--- src/rtl/imem_fetch_ctrl.sv ---
// Instruction-fetch sequencer: owns the fetch PC, reads imem and buffers {pc, word} in a prefetch FIFO for decode.
// Define IMEM_FETCH_BOUND_CHECK_EN to stop fetching after the last imem word (HALT state, halted output).
module imem_fetch_ctrl #(
    parameter int N         = 32,
    parameter int PC_W      = 64,
    parameter int DEPTH     = 4,
    parameter int ROM_WORDS = 128
) (
    input  logic                         clk,
    input  logic                         reset,
    input  logic                         fetch_en,
    input  logic                         redirect,
    input  logic [PC_W-1:0]              redirect_pc,
    output logic [$clog2(ROM_WORDS)-1:0] imem_addr,
    output logic                         imem_enable,
    input  logic [N-1:0]                 imem_q,
    output logic                         if_valid,
    input  logic                         if_ready,
    output logic [N-1:0]                 if_instr,
    output logic [PC_W-1:0]              if_pc,
    output logic                         halted,
    output logic [$clog2(DEPTH):0]       count
);
    localparam int AW = $clog2(ROM_WORDS);
    localparam int PW = $clog2(DEPTH);

`ifdef IMEM_FETCH_BOUND_CHECK_EN
    typedef enum logic [1:0] {IDLE, FETCH, HALT} state_t;
`else
    typedef enum logic [1:0] {IDLE, FETCH} state_t;
`endif

    state_t          state, state_nxt;
    logic [PC_W-1:0] pc;
    logic [PW-1:0]   rd_ptr, wr_ptr;
    logic [N-1:0]    mem_instr [DEPTH];
    logic [PC_W-1:0] mem_pc    [DEPTH];
    logic            push, pop;

    assign imem_enable = (state == FETCH);
    assign imem_addr   = pc[AW+1:2];
    assign if_valid    = (count != '0);
    assign if_instr    = mem_instr[rd_ptr];
    assign if_pc       = mem_pc[rd_ptr];

    // A full FIFO still accepts a word when the head leaves in the same cycle.
    assign pop  = if_valid && if_ready;
    assign push = (state == FETCH) && ((count < (PW+1)'(DEPTH)) || pop);

`ifdef IMEM_FETCH_BOUND_CHECK_EN
    logic at_bound;
    assign at_bound = (pc[PC_W-1:2] == (PC_W-2)'(ROM_WORDS - 1));
`endif

    always_comb begin
        state_nxt = state;
        if (redirect) begin
            state_nxt = fetch_en ? FETCH : IDLE;
        end else begin
            case (state)
                IDLE: if (fetch_en) state_nxt = FETCH;
                FETCH: begin
                    if (!fetch_en) state_nxt = IDLE;
`ifdef IMEM_FETCH_BOUND_CHECK_EN
                    if (push && at_bound) state_nxt = HALT;
`endif
                end
                default: state_nxt = state;
            endcase
        end
    end

    // Redirect flushes everything in flight; push/pop of that cycle are dropped.
    always_ff @(posedge clk or negedge reset) begin
        if (!reset) begin
            state  <= IDLE;
            pc     <= '0;
            rd_ptr <= '0;
            wr_ptr <= '0;
            count  <= '0;
            for (int i = 0; i < DEPTH; i++) begin
                mem_instr[i] <= '0;
                mem_pc[i]    <= '0;
            end
        end else begin
            state <= state_nxt;
            if (redirect) begin
                pc     <= redirect_pc & ~PC_W'(3);
                rd_ptr <= '0;
                wr_ptr <= '0;
                count  <= '0;
            end else begin
                if (push) begin
                    mem_pc[wr_ptr]    <= pc;
                    mem_instr[wr_ptr] <= imem_q;
                    wr_ptr            <= wr_ptr + PW'(1);
                    pc                <= pc + PC_W'(4);
                end
                if (pop) rd_ptr <= rd_ptr + PW'(1);
                if (push && !pop)      count <= count + (PW+1)'(1);
                else if (pop && !push) count <= count - (PW+1)'(1);
            end
        end
    end

`ifdef IMEM_FETCH_BOUND_CHECK_EN
    always_ff @(posedge clk or negedge reset) begin
        if (!reset) halted <= 1'b0;
        else        halted <= (state_nxt == HALT);
    end
`else
    assign halted = 1'b0;
`endif

endmodule

--- config.mk ---
export PLATFORM = asap7
export DESIGN_NAME = imem_fetch_ctrl
export DESIGN_NICKNAME = d
export VERILOG_FILES = /design/src/rtl/imem_fetch_ctrl.sv
export SDC_FILE = /design/constraint.sdc
export NUM_CORES = 1
export LEC_CHECK = 0
export BUFFER_PORTS_ARGS = -buffer_cell BUFx2_ASAP7_75t_R
export CAP_MARGIN = 10
export CORE_MARGIN = 2.5
export CORE_UTILIZATION = 55
export CORNER = TC
export DETAILED_ROUTE_END_ITERATION = 8
export GPL_TIMING_DRIVEN = 0
export HOLD_SLACK_MARGIN = 5.0
export PLACE_DENSITY = 0.82
export SETUP_SLACK_MARGIN = 15.0
export SLEW_MARGIN = 20
export SYNTH_ARGS = -nofsm -noshare
export SYNTH_HDL_FRONTEND = slang
export SYNTH_SLANG_ARGS = --single-unit
--- constraint.sdc ---
# times in ps, capacitances in fF
create_clock -name clk -period 350 [get_ports clk]
set_clock_uncertainty 15 [all_clocks]
set_input_delay 70 -clock clk [delete_from_list [all_inputs] [get_ports clk]]
set_output_delay 70 -clock clk [all_outputs]
set_load 3 [all_outputs]
==> results of run 1 <==
## path summary, 6_finish.rpt
path | from | to | slack [ps] | depth (start not counted)
worst max-delay path | rd_ptr[0]$_DFFE_PN0P_ | if_pc[37] | -85 | 6
worst min-delay path | redirect_pc[10] | pc[10]$_DFFE_PN0P_ | 8 | 4
worst max register to register | pc[10]$_DFFE_PN0P_ | pc[59]$_DFFE_PN0P_ | -38 | 8
worst min register to register | mem_pc[188]$_DFFE_PN0P_ | mem_pc[188]$_DFFE_PN0P_ | 44 | 1
max in group asynchronous | reset | mem_pc[143]$_DFFE_PN0P_ | 84 | 6
min in group asynchronous | reset | mem_pc[179]$_DFFE_PN0P_ | 11 | 4
## routing by layer
metal	vias up	routed length, microns	share of wire [%]	GRT usage, %
M1	9440	-	-	-
M6	0	8	0.084	0
M3	2760	4760	50	25.11
M4	264	1598	17	4.142
M7	-	0	0	0
M2	14810	2887	30	27.18
M5	6	319	3.3	2.356
## kinds of logic (layout without fill, tap and decap cells)
logic type	count (synthesis)	after routing
flip-flops	446	446
buffers and inverters	443	868
XOR/XNOR	21	21
AO/OA/AOI/OAI	788	788
other	2	449
AND/OR/NAND/NOR	777	777
## cell usage after synthesis (all sizes together) (2+ instances only)
library cell / count
AO22: 14
NOR2: 175
AND2: 192
AO21: 352
AND3: 10
INV: 214
AO31: 14
NOR3: 3
OA21: 171
OA211: 99
OR4: 57
XOR2: 10
DFFASRHQN: 446
OR2: 23
BUF: 229
AOI211: 5
OAI21: 27
OR3: 59
NAND2: 238
AO221: 2
AOI21: 100
OR5: 19
XNOR2: 11
## what timing repair did
| item | 4_1_cts | 5_1_grt |
|---|---|---|
| endpoints found under the setup margin | 519 | 519 |
| resized for setup | 135 | 51 |
| setup buffers | 1 | 0 |
| hold buffers | 172 | 3 |
| cloned | 0 | 1 |
| pin swaps | 2 | 3 |
| endpoints found under the hold margin | 260 | 3 |
## flip-flops by register name, summed over array words and instances, names as in the netlist
register,cells
count,3
mem_instr,128
mem_pc,248
pc,62
rd_ptr,2
state,1
wr_ptr,2
## worst max-delay path: cells and delay by family, from the launching register on
family	cells	cell delay, ps
DFF	1	61
buffers and inverters	4	117
AOI/OAI and AO/OA	2	62
## power breakdown
part | leakage [uW] | total [uW] | internal [uW] | switching (uW)
Clock | 0.0148 | 1080 | 559 | 522
Sequential | 0.0798 | 2300 | 2000 | 301
Combinational | 0.219 | 1780 | 886 | 894
## per-stage QoR
step	instance area [sq um]	cells	TNS, ps
floorplan	370.5	2924	0
global placement	391.9	3356	-246829
detailed placement	394.6	3362	-9841
CTS	420.2	3576	-10150
global route	421.9	3580	-11309
finish	421.9	3580	-9313
## cell type report
cell class	instances	share of cell area (%)
multi-input cells	1586	36.70
flip-flops and latches	446	40.08
clock buffers	37	2.212
repair buffers	384	7.279
tie cells	449	4.655
clock inverters	4	0.1002
well taps	231	1.597
inverters	214	2.226
plain buffers	229	5.157
==> summary by stage, run 1 <==
Route
The number of DRC violations after detailed routing is 0. The violation count after the first detailed-routing iteration is 717. Wires add up to 9.574 mm.

The detailed router placed 27.28k vias in this run. The first detailed-routing pass ran for 4 iterations. The detail route stage leaves a number of antenna-violating nets equal to 0. The wire length per cell after detailed routing is 2.674 microns.

The via density per instance is 7.620.

STA
The worst slack on hold paths is around 8.4 ps. The final count of pins violating max slew is 0. The final count of hold timing violations came to 0. The final number of setup-violating endpoints is between 200 and 300.

The worst max-slew margin expressed relative to the limit is 43.60%. Setup repair after global routing could not meet its margin everywhere. The pin slew with the least headroom to its limit is 180.5 ps.

The routed design could run at a clock period as short as 435.0 ps. For this run, the top clock speed supported by timing is ~2300 MHz. The worst setup slack after layout is -84.98 ps. After layout, the worst path uses 124.3% of the clock period.

Die
The full die area is 914.6 sq um. The initial core utilization is a little under three fifths. The die height is 30.24 microns. The number of standard-cell rows in the floorplan is 92. The count of boundary I/O pins is 210. The die is 30.24 microns wide. The core region is approximately 630 sq um.

GRT
For this run the aggregate overflow at the end of global routing stands at 0. The number of global-route vias before repair is 24.44k. Global routing used 12.05% of the available tracks across all layers. The first global-routing pass estimated 14.24 mm of wire. The largest net degree at the start of global routing is 84.

Yosys
The async set-or-reset flop fraction in the synthesized netlist is 100.0%. Summing the sequential cell areas from Yosys gives 48.24% of the chip area. After synthesis the netlist holds a flip-flop and latch count of 446. For this run, the number of Yosys warnings is 1. The compound-gate portion of the synthesized area is 23.29%. After synthesis, the netlist uses 36 different library cells. The simple-gate portion of the synthesized area is 19.89%. Ranked by total cell area, the synthesized netlist is headed by DFFASRHQNx1, AO21x1, NAND2x1. The share of the synthesized area in the top cell type is 48.24%.

The post-synthesis share of cell area spent on xor and xnor gates is 0.9611%. The most used flip-flop cell after synthesis is DFFASRHQNx1. The synthesized instance count is 2,477. After synthesis, the mean cell area works out to roughly 0.14 sq um. The synthesized design spends more area on one cell type than any other, namely DFFASRHQNx1. After synthesis, the largest family of logic cells by area is compound AO/OA/AOI/OAI gates. In this run the cell area of the synthesized design comes to 350.4 sq um. The synthesized netlist devotes 0% of its cell area to adder and majority cells.

Placement
OpenSTA, run right after detailed placement, puts the worst setup slack at -44.17 ps. Detailed placement ended at an HPWL of 6.893 mm. The total of buffers placed on input and output ports is 201. The global placement routability congestion is 0.6201.

Power and ir drop
In this run the static leakage power is roughly 0.31 uW. The overall power after layout is 5166 uW. The worst ir drop on vdd is 4.985 mV.

The power per cell area is 12,250 nW/um^2.

Clock tree
CTS built an H-tree with a depth of 1. The clock tree from TritonCTS is done. The cell sitting at the root of the clock tree is a BUFx8. For this design, the sink count on the clock tree is 446. The worst-skew pair later-pin latency is 102 ps. No sink is reached through more buffers than the 3 on the longest clock path. Clock-pin slew was measured on the worst setup and hold paths at 22 ps.

The number of clock buffers added by TritonCTS is 25.

Setup path
The required time at the worst-slack endpoint is 265 ps. Of all nets on the critical path, the largest fanout is 10. The cell repeated most along the worst path is BUFx6f. The nature of the critical path startpoint is a register.

Data arrives at the worst endpoint at 350 ps. The critical path is of the register to output pin type. The critical path's slowest cell is DFFASRHQNx1. In this design, the stage delay of the slowest critical-path cell is 61 ps. Traced cell by cell, the critical path runs through BUFx6f -> BUFx6f -> BUFx4f -> OA211x2 -> AO21x1 -> BUFx3. STA classifies the critical path endpoint as an output pin.

Cells and area
Cells fill 67.49% of the core in the end. In the layout the commonest cells are BUFx2, DFFASRHQNx1, TIEHIx1, AO21x1, NAND2x1. The net count of the finished layout is approximately 3.4k. The fraction of final layout cells with drive strength greater than 1 is 35.41%. In the final layout, flip-flops and latches occupy around 170 sq um. Leaving out fill and tap cells, the most frequent cell in the layout is BUFx2.

The count of inserted antenna diode cells is 0. Fill cells in the final layout number slightly below 3k. In the final layout, the multi-input gates occupy 154.8 sq um.

The area growth from synthesis to layout is 20.38%.

Hold path
In this run the worst hold path is classified as input port to register.

Outcome
The run finished, with violations left. The checks that failed: negative setup slack.

Flow run
The max-cap violation count is 0.
Note: power is estimated with default switching activity, not from simulation.
==> run 2, diff against run 1 <==
--- a/constraint.sdc
+++ b/constraint.sdc
@@ -5,2 +5,2 @@
 set_output_delay 70 -clock clk [all_outputs]
-set_load 3 [all_outputs]
+set_load 2 [all_outputs]
==> summary by stage, run 2 (synthesis results as in run 1) <==
Power and ir drop
The cell-internal power is 3438 uW (-0.28%). The leakage component of the power is 0.3108 uW (-0.84%). The net switching power was 1671 uW (-2.7%).

The worst ir drop on vdd is 5.027 mV (+0.85%). The part of the total power dissipated in sequential elements is 45.1% (+0.5 points). The power per cell area came to 12,140 nW/um^2 (-0.89%). The share of total power in combinational logic is 33.7% (-0.8 points). The net switching fraction of the power was 32.70% (-0.55 points). The share of power burned in the clock network is 21.2% (+0.3 points).

Cells and area
Counting flops per register, the top entry is mem_pc. The area growth from synthesis to final layout is 20.12%. The most common cell after layout, fill and taps aside is BUFx2.

The final net count is 3,435 (-0.029%). The number of flip-flops in the largest register is 248 (unchanged). The end-of-flow core utilization is 67.35% (-0.14 points). The fraction of final layout cells with drive strength greater than 1 is 35.39% (about the same). Leaving out fill and tap cells, the most frequent cells in the layout are BUFx2, DFFASRHQNx1, TIEHIx1, AO21x1, NAND2x1. The largest registers in the layout are mem_pc: 248 flops, mem_instr: 128 flops, pc: 62 flops. The count of inserted antenna diode cells was 0 (unchanged).

The final instance count without filler cells was 3,579 (-0.028%).

Placement
The detailed placement HPWL came to 6.893 mm (unchanged). The global placement routability congestion came to 0.6201 (unchanged). The total of buffers placed on input and output ports is 201 (unchanged). The cell count after placement was 3,362 (unchanged).

Hold path
The type of the worst min-delay path is input port to register. The hold path endpoint is pc[22]$_DFFE_PN0P_. The startpoint of the worst hold path is redirect_pc[22]. The cell count of the worst hold path is 4 (unchanged).

Setup path
The element type at the critical path end is an output pin. The data arrival time of the critical path came to 349 ps (about the same). The reg2reg setup slack is -35 ps (+2 ps). The worst setup path is launched from a register.

The length in cells of the worst reg-to-reg path came to 8 (unchanged). The largest fanout on the critical path is 10 (unchanged). The number of buffers and inverters on the critical path is 4 (unchanged).

The signal on the critical path passes through BUFx6f -> BUFx12f -> BUFx4f -> OA211x2 -> AO21x1 -> BUFx2. The critical path's slowest cell is DFFASRHQNx1. The required time at the worst-slack endpoint came to 265 ps (about the same). In this run the critical register-to-register path is launched from pc[10]$_DFFE_PN0P_. In this design, the largest share of critical-path delay is due to buffers and inverters.

The stage delay of the slowest cell on the critical path is 61 ps (about the same). The endpoint of the worst register-to-register path is pc[59]$_DFFE_PN0P_. The category of the most critical setup path is register to output pin.

GRT
The global route total overflow is 0 (unchanged). The total routing resource utilization after global routing is 12.05% (about the same). The first-pass GRT wire length is 14.25 mm (about the same). The largest net degree at the start of global routing is 84 (unchanged). The number of global-route vias before repair is 24.43k (-0.0082%).

Route
The wire length per cell after detailed routing is 2.669 microns (-0.18%). The post-detailed-routing wire length came to 9.554 mm (-0.21%). The number of nets with antenna violations after routing is 0 (unchanged). The via total after detailed routing is 27.31k (+0.099%).

The via density per instance is 7.630 (+0.13%). The number of iterations in the first detailed-routing pass is 4 (unchanged). The violation count after the first detailed-routing iteration is 658 (-8.2%).

The number of DRC violations after detailed routing is 0 (unchanged).

Clock tree
The total number of H-tree levels came to 1 (unchanged). The worst-skew pair later-pin latency is 100 ps (-2 ps). The tree is rooted in a BUFx8.

The clock-pin slew on the worst setup and hold paths was 18 ps (-4 ps). The total clock buffers created by CTS is 25 (unchanged). The worst-case clock buffer depth is 3 (unchanged). The count of clock tree sinks was 446 (unchanged). TritonCTS built the clock tree.

Flow run
The max-cap violation count is 0 (unchanged).

STA
The final-layout setup total negative slack is -9188 ps (+124.3 ps). The maximum clock frequency is 2304 MHz (+0.24%). The pin slew with the least headroom to its limit was 188.6 ps (+8.094 ps). The clock period minus worst slack is 434.0 ps (-1.021 ps). The worst setup slack after layout came to -83.96 ps (+1.021 ps). The final number of setup-violating endpoints is 266 (-2.2%). Setup repair after global routing could not meet its margin everywhere. The final count of hold timing violations is 0 (unchanged). The final count of pins violating max slew is 0 (unchanged). The portion of the clock cycle consumed by the worst path in the final layout was 124.0% (-0.29 points).

The worst max-slew margin expressed relative to the limit was 41.07% (-2.5 points).

Outcome
The final reports fail on negative setup slack. The flow ran to the end, but the final reports show violations.

Die
The core area is 625.1 sq um (unchanged). The die height is 30.24 microns (unchanged). The count of boundary I/O pins was 210 (unchanged). The number of standard-cell rows in the floorplan is 92 (unchanged).

The width of the die is 30.24 microns (unchanged). The initial core utilization came to 56.06% (unchanged). The full die area was 914.6 sq um (unchanged).
[run 2: through the flow]
step                hold WS [ps]  setup slack (ps)  total power [uW]  cell area, sq um
global route               5.890            -92.66              5246             421.0
global placement           43.51            -562.4              3944             391.9
detailed placement         44.06            -44.17              3966             394.6
floorplan                  33.84             4.033              3559             370.5
CTS                        5.141            -81.53              5093             420.2
finish                     8.837            -83.96              5110             421.0
[run 2: repair_timing]
action	in CTS	in global routing
hold endpoints to repair	260	3
endpoints found under the setup margin	519	518
gates resized for setup	135	28
hold buffers	172	3
pin swaps	1	4
setup buffers	1	0
cloned	0	0
[run 2: worst register-to-register path, stage by stage, from the launching register on]
cell	delay, ps
DFFASRHQNx1	61
BUFx6f	26
OR4x1	42
BUFx6f	23
OR4x2	62
BUFx6f	30
OR4x2	57
OA21x2	31
AO22x2	25
[run 2: worst max-delay path by stage]
stage                           from                 endpoint  slack (ps)  depth (start not counted)
6_report       rd_ptr[0]$_DFFE_PN0P_             if_instr[31]         -84                          6
5_1_grt        rd_ptr[0]$_DFFE_PN0P_                if_pc[59]         -93                          7
4_1_cts        rd_ptr[0]$_DFFE_PN0P_                if_pc[49]         -82                          7
3_5_place_dp                if_ready   mem_pc[14]$_DFFE_PN0P_         -44                          8
3_3_place_gp                   reset  mem_pc[143]$_DFFE_PN0P_        -562                          1
2_1_floorplan     pc[11]$_DFFE_PN0P_       pc[43]$_DFFE_PN0P_           4                          8
[run 2: routing by layer]
| metal | wire [microns] | vias to the layer above | track usage (%) |
|---|---|---|---|
| M4 | 1601 | 266 | 4.138 |
| M7 | 0 | - | 0 |
| M2 | 2892 | 14910 | 27.21 |
| M1 | - | 9438 | - |
| M3 | 4742 | 2683 | 25.14 |
| M6 | 4 | 0 | 0 |
| M5 | 313 | 6 | 2.292 |
[run 2: layout make-up]
class                      instances  area, sq um
fill                            2934        204.1
tap                              231        6.736
sequential                       446        169.1
clock inverter                     4       0.4228
timing repair buffer             383        30.53
inverter                         214        9.390
buffer                           229        21.04
tie                              449        19.64
clock buffer                      37        9.331
multi-input combinational       1586        154.8
[run 2: power by group through the flow]
stage                     logic, uW  clock network, uW  registers, uW
final                          1720               1080           2300
after global routing           1800               1120           2330
after CTS                      1710               1080           2300
after detailed placement       1630                  0           2330
after global placement         1600                  0           2350
after floorplan                1260                  0           2300
==> run 3, diff against run 2 <==
SKIP_LAST_GASP = 1   (was unset)
==> summary by stage, run 3 (synthesis results as in run 1) <==
Placement
The total of buffers placed on input and output ports is 201 (unchanged). The global placement routability congestion came to 0.6201 (unchanged). The detailed placement HPWL is 6.893 mm (unchanged).

Route
The via total after detailed routing is 27.90k (+2.2%). The length of routed wiring on M2 is 2.894 mm (about the same). The number of iterations in the first detailed-routing pass is 4 (unchanged). The top metal layer carrying routed signals is M6. The violation count after the first detailed-routing iteration is 722 (+9.7%). The post-detailed-routing wire length is 9.648 mm (+0.98%). The total length of routed M3 wires is 4.820 mm (+1.6%). The number of nets with antenna violations after routing came to 0 (unchanged). The number of DRC violations after detailed routing is 0 (unchanged). The wire length per cell after detailed routing is 2.658 microns (-0.43%). The sum of M4 wire segment lengths after detailed routing is 1.638 mm (+2.3%). The via density per instance is 7.685 (+0.72%).

Hold path
The cell count of the worst hold path came to 4 (unchanged). The type of the worst min-delay path is input port to register.

Power and ir drop
The net switching fraction of the power was 32.70% (about the same). The power per cell area is 11,970 nW/um^2 (-1.4%). The share of total power in combinational logic is 34.0% (+0.3 points). The cell-internal power is 3454 uW (+0.47%). The worst ir drop on vdd is 4.960 mV (-1.3%). The part of the total power dissipated in sequential elements is 44.9% (-0.2 points). The leakage component of the power is 0.3285 uW (+5.7%).

The net switching power is 1679 uW (+0.46%). The share of power burned in the clock network is 21.1% (about the same).

Cells and area
The final-layout fill cell count is 2,854 (-2.7%). In the final layout, the registers with the most flip-flops are mem_pc: 248 flops, mem_instr: 128 flops, pc: 62 flops. The number of flip-flops in the largest register was 248 (unchanged).

The fraction of final layout cells with drive strength greater than 1 is 36.63% (+1.2 points). The count of inserted antenna diode cells came to 0 (unchanged). The area growth from synthesis to layout is 22.37%.

Leaving out fill and tap cells, the most frequent cells in the layout are BUFx2, DFFASRHQNx1, TIEHIx1, AO21x1, NAND2x1. The end-of-flow core utilization came to 68.61% (+1.3 points). The register with the highest flop count is mem_pc. Leaving out fill and tap cells, the most frequent cell in the layout is BUFx2. The final net count is 3,486 (+1.5%).

Die
The number of standard-cell rows in the floorplan came to 92 (unchanged). The die height is 30.24 microns (unchanged). The full die area is 914.6 sq um (unchanged). The width of the die is 30.24 microns (unchanged). The count of boundary I/O pins is 210 (unchanged). The initial core utilization is 56.06% (unchanged).

The core area is 625.1 sq um (unchanged).

STA
The worst max-slew margin expressed relative to the limit is 42.24% (+1.2 points). Setup repair after global routing could not meet its margin everywhere. The final-layout setup total negative slack is -7664 ps (+1524 ps).

The worst setup slack after layout is -83.82 ps (+0.1349 ps). The final number of setup-violating endpoints was 133 (-50%). The clock period minus worst slack is 433.8 ps (-0.1349 ps). The pin slew with the least headroom to its limit is 184.8 ps (-3.742 ps). The final count of hold timing violations is 0 (unchanged). The final count of pins violating max slew is 0 (unchanged). The maximum clock frequency is 2305 MHz (about the same). The portion of the clock cycle consumed by the worst path in the final layout was 123.9% (about the same).

Clock tree
The clock-pin slew on the worst setup and hold paths was 17 ps (about the same). The count of clock tree sinks is 446 (unchanged). The total clock buffers created by CTS is 25 (unchanged). The root cell of the clock tree is BUFx8. The total number of H-tree levels is 1 (unchanged). The clock tree from TritonCTS is done. The worst-case clock buffer depth came to 3 (unchanged).

The worst-skew pair later-pin latency came to 100 ps (about the same).

Outcome
The checks that failed: negative setup slack. The run finished, with violations left.

GRT
The global route total overflow is 0 (unchanged). The largest net degree at the start of global routing came to 84 (unchanged). The total routing resource utilization after global routing was 12.03% (-0.027 points). The first-pass GRT wire length is 14.24 mm (about the same). The number of global-route vias before repair is 24.49k (+0.21%).

Setup path
The worst setup path is captured at an output pin. The length in cells of the worst reg-to-reg path is 8 (unchanged). STA classifies the critical path startpoint as a register. The required time at the worst-slack endpoint is 265 ps (about the same).

The data arrival time of the critical path is 349 ps (about the same). The category of the most critical setup path is register to output pin. The largest fanout on the critical path is 10 (unchanged).

Flow run
The max-cap violation count is 0 (unchanged).
==> run 3: cell types whose count changed in the layout (fill, tap and decap cells not counted), sizes merged <==
cell / previous run / this run
BUF: 649 / 700
==> run 3: power by group through the flow <==
stage	clock (uW)	combinational, uW	sequential, uW
after floorplan	0	1260	2300
after global placement	0	1600	2350
after detailed placement	0	1630	2330
after CTS	1080	1700	2300
after global routing	1120	1820	2330
final	1090	1740	2300
==> run 3: path summary, 6_finish.rpt <==
kind / start / to / slack, ps
min in group asynchronous: reset / mem_pc[176]$_DFFE_PN0P_ / 12
setup / recovery: rd_ptr[0]$_DFFE_PN0P_ / if_pc[37] / -84
hold / removal: redirect_pc[16] / pc[16]$_DFFE_PN0P_ / 9
setup reg to reg: pc[11]$_DFFE_PN0P_ / pc[44]$_DFFE_PN0P_ / -26
hold reg to reg: mem_pc[186]$_DFFE_PN0P_ / mem_pc[186]$_DFFE_PN0P_ / 43
max in group asynchronous: reset / mem_pc[143]$_DFFE_PN0P_ / 91
==> run 3: through the flow <==
step | hold slack, ps | std cells | total power [uW] | worst slack, ps | instance area [sq um]
2_1_floorplan | 33.84 | 2924 | 3559 | 4.033 | 370.5
3_3_place_gp | 43.51 | 3356 | 3944 | -562.4 | 391.9
3_5_place_dp | 44.06 | 3362 | 3966 | -44.17 | 394.6
4_1_cts | 5.141 | 3576 | 5082 | -81.95 | 419.2
5_1_grt | 5.890 | 3630 | 5268 | -97.72 | 428.8
6_report | 8.883 | 3630 | 5133 | -83.82 | 428.8
==> run 3: area by class of cell <==
class                   instances  area [sq um]  share of cell area (%)
clock inverters                 4        0.4228                 0.09860
multi-input cells            1586         155.2                   36.20
plain buffers                 229         23.68                   5.521
clock buffers                  37         9.331                   2.176
inverters                     214         9.462                   2.207
tie cells                     449         19.64                   4.580
well taps                     231         6.736                   1.571
repair buffers                434         35.25                   8.221
flip-flops and latches        446         169.1                   39.42
==> run 3: critical path: stages (launching register included) <==
cell         delay, ps
DFFASRHQNx1         59
BUFx6f              27
BUFx12f             24
BUFx12f             26
NAND2x1             10
OA211x2             35
AO21x1              25
BUFx2               24
==> run 3: repair_timing <==
item / CTS / global route
endpoints found under the setup margin: 519 / 525
hold buffers: 172 / 3
gates cloned: 0 / 2
pin swaps: 0 / 35
setup buffers: 1 / 49
resized for setup: 88 / 151
hold endpoints to repair: 260 / 3
==> run 3: routing by layer <==
layer	vias up	track usage (%)
M5	2	2.373
M3	2857	24.96
M7	-	0
M2	15210	27.27
M6	0	0
M1	9539	-
M4	284	4.080
